<file path="src/rtl/conv_window_controller.sv">
// Control FSM for a K x K sliding-window convolution: filter load, window fetch,
// MAC accumulation and result write-back, with start/busy/done handshake and hold stall.
module conv_window_controller #(
    parameter int unsigned K        = 3,
    parameter int unsigned IMG_W    = 8,
    parameter int unsigned IMG_H    = 8,
    parameter int unsigned IMG_BASE = 16,
    parameter int unsigned ADDR_W   = 10,
    localparam int unsigned FI_W    = $clog2(K * K)
) (
    input  logic              clk,
    input  logic              rst,
    input  logic              start,
    input  logic              hold,
    output logic [ADDR_W-1:0] memAddr,
    output logic              memRdEn,
    output logic [1:0]        memInSel,
    output logic              filterLd,
    output logic [FI_W-1:0]   filterIdx,
    output logic              inputLd,
    output logic              macEn,
    output logic              accClr,
    output logic              outWrEn,
    output logic [ADDR_W-1:0] outAddr,
    output logic              busy,
    output logic              done
);

    localparam int unsigned NF  = K * K;
    localparam int unsigned OW  = IMG_W - K + 1;
    localparam int unsigned OH  = IMG_H - K + 1;
    localparam int unsigned KW  = (K > 1) ? $clog2(K) : 1;
    localparam int unsigned CW  = (OW > 1) ? $clog2(OW) : 1;
    localparam int unsigned RW  = (OH > 1) ? $clog2(OH) : 1;
    localparam int unsigned AW1 = ADDR_W + 1;

    typedef enum logic [2:0] {
        S_IDLE,
        S_FLOAD,
        S_CLEAR,
        S_MAC,
        S_WRITE,
        S_DONE
    } state_t;

    state_t          state_q, state_d;
    logic [FI_W-1:0] fcnt_q, fcnt_d;
    logic [KW-1:0]   kx_q, kx_d;
    logic [KW-1:0]   ky_q, ky_d;
    logic [CW-1:0]   col_q, col_d;
    logic [RW-1:0]   row_q, row_d;

    // State and counter registers
    always_ff @(posedge clk or negedge rst) begin
        if (!rst) begin
            state_q <= S_IDLE;
            fcnt_q  <= '0;
            kx_q    <= '0;
            ky_q    <= '0;
            col_q   <= '0;
            row_q   <= '0;
        end else begin
            state_q <= state_d;
            fcnt_q  <= fcnt_d;
            kx_q    <= kx_d;
            ky_q    <= ky_d;
            col_q   <= col_d;
            row_q   <= row_d;
        end
    end

    // Next-state and counter sequencing; hold freezes FLOAD and MAC only
    always_comb begin
        state_d = state_q;
        fcnt_d  = fcnt_q;
        kx_d    = kx_q;
        ky_d    = ky_q;
        col_d   = col_q;
        row_d   = row_q;
        case (state_q)
            S_IDLE: begin
                if (start) begin
                    fcnt_d  = '0;
                    kx_d    = '0;
                    ky_d    = '0;
                    col_d   = '0;
                    row_d   = '0;
                    state_d = S_FLOAD;
                end
            end
            S_FLOAD: begin
                if (!hold) begin
                    if (fcnt_q == FI_W'(NF - 1)) begin
                        fcnt_d  = '0;
                        state_d = S_CLEAR;
                    end else begin
                        fcnt_d = fcnt_q + FI_W'(1);
                    end
                end
            end
            S_CLEAR: state_d = S_MAC;
            S_MAC: begin
                if (!hold) begin
                    if (kx_q == KW'(K - 1)) begin
                        kx_d = '0;
                        if (ky_q == KW'(K - 1)) begin
                            ky_d    = '0;
                            state_d = S_WRITE;
                        end else begin
                            ky_d = ky_q + KW'(1);
                        end
                    end else begin
                        kx_d = kx_q + KW'(1);
                    end
                end
            end
            S_WRITE: begin
                state_d = S_CLEAR;
                if (col_q == CW'(OW - 1)) begin
                    col_d = '0;
                    if (row_q == RW'(OH - 1)) begin
                        row_d   = '0;
                        state_d = S_DONE;
                    end else begin
                        row_d = row_q + RW'(1);
                    end
                end else begin
                    col_d = col_q + CW'(1);
                end
            end
            S_DONE:  state_d = S_IDLE;
            default: state_d = S_IDLE;
        endcase
    end

    // Outputs decode straight from state and counters so memory reads see the address this cycle
    always_comb begin
        memAddr   = '0;
        memRdEn   = 1'b0;
        memInSel  = 2'b00;
        filterLd  = 1'b0;
        filterIdx = '0;
        inputLd   = 1'b0;
        macEn     = 1'b0;
        accClr    = 1'b0;
        outWrEn   = 1'b0;
        outAddr   = '0;
        busy      = (state_q != S_IDLE);
        done      = 1'b0;
        case (state_q)
            S_FLOAD: begin
                memAddr   = ADDR_W'(fcnt_q);
                memRdEn   = !hold;
                memInSel  = 2'b01;
                filterLd  = !hold;
                filterIdx = fcnt_q;
            end
            S_CLEAR: accClr = 1'b1;
            S_MAC: begin
                memAddr   = ADDR_W'(AW1'(IMG_BASE)
                                    + (AW1'(row_q) + AW1'(ky_q)) * AW1'(IMG_W)
                                    + AW1'(col_q) + AW1'(kx_q));
                memRdEn   = !hold;
                memInSel  = 2'b00;
                inputLd   = !hold;
                macEn     = !hold;
                filterIdx = FI_W'(ky_q) * FI_W'(K) + FI_W'(kx_q);
            end
            S_WRITE: begin
                outWrEn  = 1'b1;
                memInSel = 2'b10;
                outAddr  = ADDR_W'(AW1'(row_q) * AW1'(OW) + AW1'(col_q));
            end
            S_DONE:  done = 1'b1;
            default: ;
        endcase
    end

endmodule

</file>
<file path="config.mk">
export PLATFORM = asap7
export DESIGN_NAME = conv_window_controller
export DESIGN_NICKNAME = d
export VERILOG_FILES = /design/src/rtl/conv_window_controller.sv
export SDC_FILE = /design/constraint.sdc
export NUM_CORES = 1
export LEC_CHECK = 0
export BUFFER_PORTS_ARGS = -buffer_cell BUFx2_ASAP7_75t_R
export CORE_MARGIN = 1.2
export CORE_UTILIZATION = 56
export CORNER = BC
export CTS_CLUSTER_DIAMETER = 50
export DETAILED_ROUTE_END_ITERATION = 10
export PLACE_DENSITY = 0.82
export REMOVE_ABC_BUFFERS = 1
export SYNTH_ARGS = -nofsm -noshare
export SYNTH_HDL_FRONTEND = slang
export SYNTH_SLANG_ARGS = --single-unit
</file>
<file path="constraint.sdc">
# times in ps, capacitances in fF
create_clock -name clk -period 290 [get_ports clk]
set_clock_uncertainty 15 [all_clocks]
set_input_delay 29 -clock clk [delete_from_list [all_inputs] [get_ports clk]]
set_output_delay 29 -clock clk [all_outputs]
set_load 3 [all_outputs]
</file>
; Yosys cells after proc, flatten, opt, wreduce, memory -nomap -nowiden
; Cells that the tools add are included.
[op_classes]
n_addsub = 11
n_mul = 2
eq_ne = 17
n_mux = 37
n_reduce_logical = 13
[op_table]
columns = operator, count
row1 = 2-to-1 mux 3 bit, 12
row2 = one-hot mux 10 bit (2 select lines), 1
row3 = one-hot mux 4 bit (2 select lines), 2
row4 = one-hot mux 3 bit (5 select lines), 1
row5 = "inequality test 2 bit, second input constant", 7
row6 = "== test 3 bit, second input constant", 4
row7 = 2-to-1 mux 2 bit, 6
row8 = 2-to-1 mux 4 bit, 3
row9 = one-hot mux 2 bit (2 select lines), 3
row10 = one-hot mux 3 bit (2 select lines), 2
row11 = adder 9 x 2 -> 10 bit, 1
row12 = adder 8 x 3 -> 9 bit, 1
row13 = AND reduction 3 bit, 3
row14 = "adder 5 x 7 -> 8 bit, first input constant", 1
row15 = adder 6 x 3 -> 7 bit, 1
row16 = 2-to-1 mux 7 bit, 1
row17 = "adder 3 x 1 -> 3 bit, second input constant", 2
row18 = "== test 3 x 2 -> 1 bit, second input constant", 2
row19 = 2-to-1 mux 1 bit, 6
row20 = AND reduction 6 bit, 1
row21 = nonzero test 2 bit, 3
row22 = "multiplier 3 x 2 -> 5 bit, second input constant", 1
row23 = "adder 2 x 1 -> 2 bit, second input constant", 2
row24 = adder 3 x 2 -> 4 bit, 1
row25 = other kinds (12), 13
[word_totals]
register_bits = 17
out_inout_bits = 34

; Longest topological paths before layout
[logic_depth]
depth_word = 5
depth_mapped = 9
depth_no_buf = 6

; Worst setup path before layout
; Ideal clock, no wire load.
[synth_path]
kind = flip-flop to output port
start = register row_q[1]
end = output port outAddr[3]
arrival_time_ps = 207.0
t_required_ps = 246.0
setup_slack_ps = 39.0
stages_incl_launch_ff = 7
path_buffers = 1
cell_sequence = DFFASRHQNx1 > BUFx2 > XNOR2x2 > FAx1 > XOR2x2 > XNOR2x2 > AND2x2
[synth_via]
elab_chain_cells = 3
[synth_rtl]
columns = item, line_no
row1 = start: declaration, 51  ; logic [RW-1:0] row_q, row_d;
row2 = start signal: assignment, 68  ; row_q <= row_d;
row3 = multiplier 3 x 2 -> 5 bit, 172  ; outAddr = ADDR_W'(AW1'(row_q) * AW1'(OW) + AW1'(col_q));
row4 = adder 6 x 3 -> 7 bit, 172
row5 = 2-to-1 mux 7 bit, 150  ; case (state_q)
row6 = end: declaration, 24  ; output logic [ADDR_W-1:0] outAddr,
; Every way passes these cells.

; Worst setup path in the final report
[layout_path]
start = register ky_q[0]
end = output port filterIdx[1]
[layout_via]
elab_chain_cells = 3
[layout_rtl]
columns = item, line_no
row1 = start: declaration, 49  ; logic [KW-1:0] ky_q, ky_d;
row2 = start signal: assignment, 66  ; ky_q <= ky_d;
row3 = multiplier 2 x 2 -> 4 bit, 167  ; filterIdx = FI_W'(ky_q) * FI_W'(K) + FI_W'(kx_q);
row4 = adder 4 x 2 -> 4 bit, 167
row5 = one-hot mux 4 bit (2 select lines), 150
row6 = end: declaration, 19  ; output logic [FI_W-1:0] filterIdx,
; Every way passes these cells.

==> results.txt <==
In this run, the number of DRC markers left after iteration 0 of detailed routing was 27. CTS saw 17 sinks. The M4 wire length is 52 um.

Walking the worst path, the cells encountered are BUFx3 > INVx1 > FAx1 > OR3x1 > AO32x1 > BUFx2. Counting tap cells, the placed design contains a total of 274 instances. Sum of net half-perimeters after detailed placement: 361 um. For the via count of the first global-routing pass, the log shows 1601.

From synthesis to final layout, the design area changed by 16.5%. The number of input and output port buffers inserted is 30. Number of buffers inserted during clock tree synthesis: 3. Adding up every negative setup slack in the final design gives 0 ps. The tightest hold margin was 6.19 ps; the final critical-path share of the clock period was 0.982. The share of the synthesized area in the top cell type works out to 0.263. The chip width works out to 9.02 um. The clock-pin slew on the worst setup and hold paths came out at 24 ps. Number of vias after detailed routing: 1839. The fraction of layout instances using a drive strength above 1 works out to 0.430. By area the synthesized netlist is led by DFFASRHQNx1 26%, AO21x1 4.6%, XOR2x2 4.6%. The clock passes through at most 2 buffers.

The max-slew violation total from the final report was 0. In the routed design, unresolved DRC markers number 0. At the worst endpoint, the arrival time is 241 ps.

At the pin with the least slew margin, the transition time is 78.0 ps. After global routing the overflow that remains totals 0. Number of distinct library cells after synthesis: 46. The register-to-register path setup slack is 62 ps. The leakage power summed over all cells was 17.2 nW; the area occupied by multi-input gates was 14.5 um^2. Average via count per standard cell: 6.39.

Averaged over all synthesized cells, the footprint is 0.128 um^2. The smallest clock period supported by the final layout is computed as 285 ps. Dividing the detail-routed wire length by the instance count gives 1.59 um.

Summed over all nets, wire length on M3 after detailed routing comes to 217 um. The maximum number of pins on one net before global-route repair was 18; the worst-path maximum fanout was 8. The largest individual stage delay along the critical path comes from the cell FAx1. The number of antenna diodes is 0. The run finished with clean final reports. For this design the ratio of total power to cell area is 27700 mW/mm^2. Row generation in the floorplan step produced 23 rows. In this run the remaining antenna-violating nets after routing total 0. The number of H-tree branching levels is 1, and the highest cell delay on the worst timing path is 48 ps.

The logs give 0 for the final-report hold violation count and 6.44 um^2 for the register cell area after layout. For this block, the routed nets add up to 459 um of wire. The dominant delay contributor by cell family on the critical path is buffers and inverters.

The first global-routing pass estimated 738 um of wire. Max-cap violations in this run came to 0. The clock reaches the later pin of the worst-skew pair after 34 ps.

The sequential-to-total area share from yosys stat is 0.263, and the number of standard cells in the final layout excluding fillers is 288. Counting every instance in the synthesized netlist gives 192. In the final routing, the length of wire on M2 measures 167 um. Count of endpoints failing setup in the final report: 0. After floorplanning, the core was sized to cover 40.6 um^2.

After filler insertion, the fill cell instance count of the layout stands at 236. Fmax: 3510 MHz. TritonCTS built the clock tree. The worst setup path is launched from a flip-flop.

The path class of the tightest hold or removal check is input pin to flip-flop. The number of buffers and inverters on the critical path is 3. The worst setup path is captured at an output port.

Top cell type by total area after synthesis: DFFASRHQNx1. For the number of nets in the layout, the log shows 252. The required time of the critical path is 246 ps, and the number of warnings issued by yosys is 1. The overall die area was 81.3 um^2; the total routing resource utilization after global routing was 0.0703. In this run the clock root is driven by a BUFx2. The logs give 0.493 for the last weighted congestion value of the routability-driven placer and 0.756 for the worst-case headroom to the max-slew limit. The pre-antenna-repair detailed-routing pass consisted of 2 iterations. The floorplan step set the die height to 9.02 um. The synthesized design contains 17 register bits. The maximum VDD drop is 8.31 mV.

Setup repair after global routing could not meet its margin everywhere. Top-level port count: 38. The synthesized netlist occupies a cell area of 24.5 um^2. The initial standard-cell utilization of the core came out at 0.604.

Category of the most critical setup path: flip-flop to output port.
==> final timing paths <==
kind                           endpoint  cells past startpoint       start
max reg2reg                  state_q[1]                      5  state_q[1]
min                           fcnt_q[0]                      4       start
max                        filterIdx[1]                      6     ky_q[0]
min reg2reg                   fcnt_q[0]                      1   fcnt_q[0]
min in group asynchronous      row_q[2]                      3         rst
max in group asynchronous    state_q[1]                      3         rst
==> layer usage <==
metal,up-vias,share of wire,GRT usage
M5,0,0.044,0.0199
M2,992,0.36,0.169
M3,128,0.47,0.132
M7,-,0,0
M6,0,0,0
M4,26,0.11,0.0233
M1,693,-,-
==> where the power goes <==
group / switching [W] / internal [W] / total [W]
sequential: 0.0000566 / 0.000121 / 0.000178
clock: 0.0000297 / 0.0000185 / 0.0000482
combinational: 0.000292 / 0.000272 / 0.000564
total: 0.000379 / 0.000412 / 0.000790
==> repair_timing <==
action / CTS / global route
pin swaps: 2 / 6
endpoints found under the setup margin: 3 / 4
resized for setup: 0 / 4
setup buffers: 2 / 6
hold buffers: 2 / 0
endpoints found under the hold margin: 17 / 0
==> metrics by stage <==
step / utilization / setup slack (ps) / area (um^2) / total power, W
final: 0.704 / 5.28 / 28.6 / 0.000790
after global placement: 0.672 / 37.4 / 27.3 / 0.000710
after detailed placement: 0.672 / 32.2 / 27.3 / 0.000713
after floorplan: - / 38.4 / 23.2 / 0.000606
after CTS: 0.687 / -4.46 / 27.9 / 0.000762
after global routing: 0.704 / -4.44 / 28.6 / 0.000822
==> cells in the mapped netlist, drive strengths merged <==
cell / instances
XNOR2: 3
OR4: 2
TIELO: 1
OR3: 9
DFFASRHQN: 17
AND3: 10
XOR2: 7
TIEHI: 1
OA211: 2
OR5: 2
AOI221: 1
INV: 24
OAI22: 2
OA21: 6
FA: 5
OAI21: 6
BUF: 22
OA33: 1
MAJ: 1
AOI22: 1
NOR3: 1
NOR2: 12
AOI211: 1
AO22: 4
AND4: 3
NAND2: 11
AND2: 10
OR2: 7
AO21: 13
AO32: 2
AOI21: 5
==> state kept, by name, summed over array words and instances, names as in the netlist <==
signal and count:
row_q 3, fcnt_q 4, col_q 3, ky_q 2, kx_q 2, state_q 3
==> layout make-up <==
class	instances	share of cell area
multi-input combinational	127	0.508
sequential	17	0.226
tie	24	0.0368
timing repair buffer	46	0.130
tap	46	0.0470
clock buffer	4	0.0102
inverter	24	0.0424
==> placed cells by master, fill, tap and decap left out, types with 2 or more instances in the layout <==
master,instances
BUFx2,34
INVx1,20
DFFASRHQNx1,17
TIEHIx1,17
BUFx3,14
AO21x1,13
NOR2x1,10
AND2x2,9
AND3x1,9
NAND2x1,8
XOR2x2,7
TIELOx1,7
OR2x2,6
OAI21x1,6
OA21x2,6
OR3x1,5
AOI21x1,5
FAx1,5
AO22x1,4
NAND2x2,3
XNOR2x2,3
INVx3,2
OA211x2,2
AO32x1,2
OR3x4,2
OAI22x1,2
OR3x2,2
OR5x1,2
AND4x2,2
NOR2x2,2
BUFx6f,2
==> worst min-delay path: stages <==
cell     delay (ps)
BUFx2            12
NAND2x1           8
AOI21x1          12
OAI21x1           8
==> cell families after synthesis <==
family / count (synthesis) / synth area share
compound gates: 44 / 0.203
xor+xnor: 10 / 0.0654
fa+ha+maj: 6 / 0.0470
buf+inv: 46 / 0.141
flops: 17 / 0.263
other cells: 2 / 0.00357
simple gates: 67 / 0.277
No activity file was read; power rests on OpenSTA's default activity.
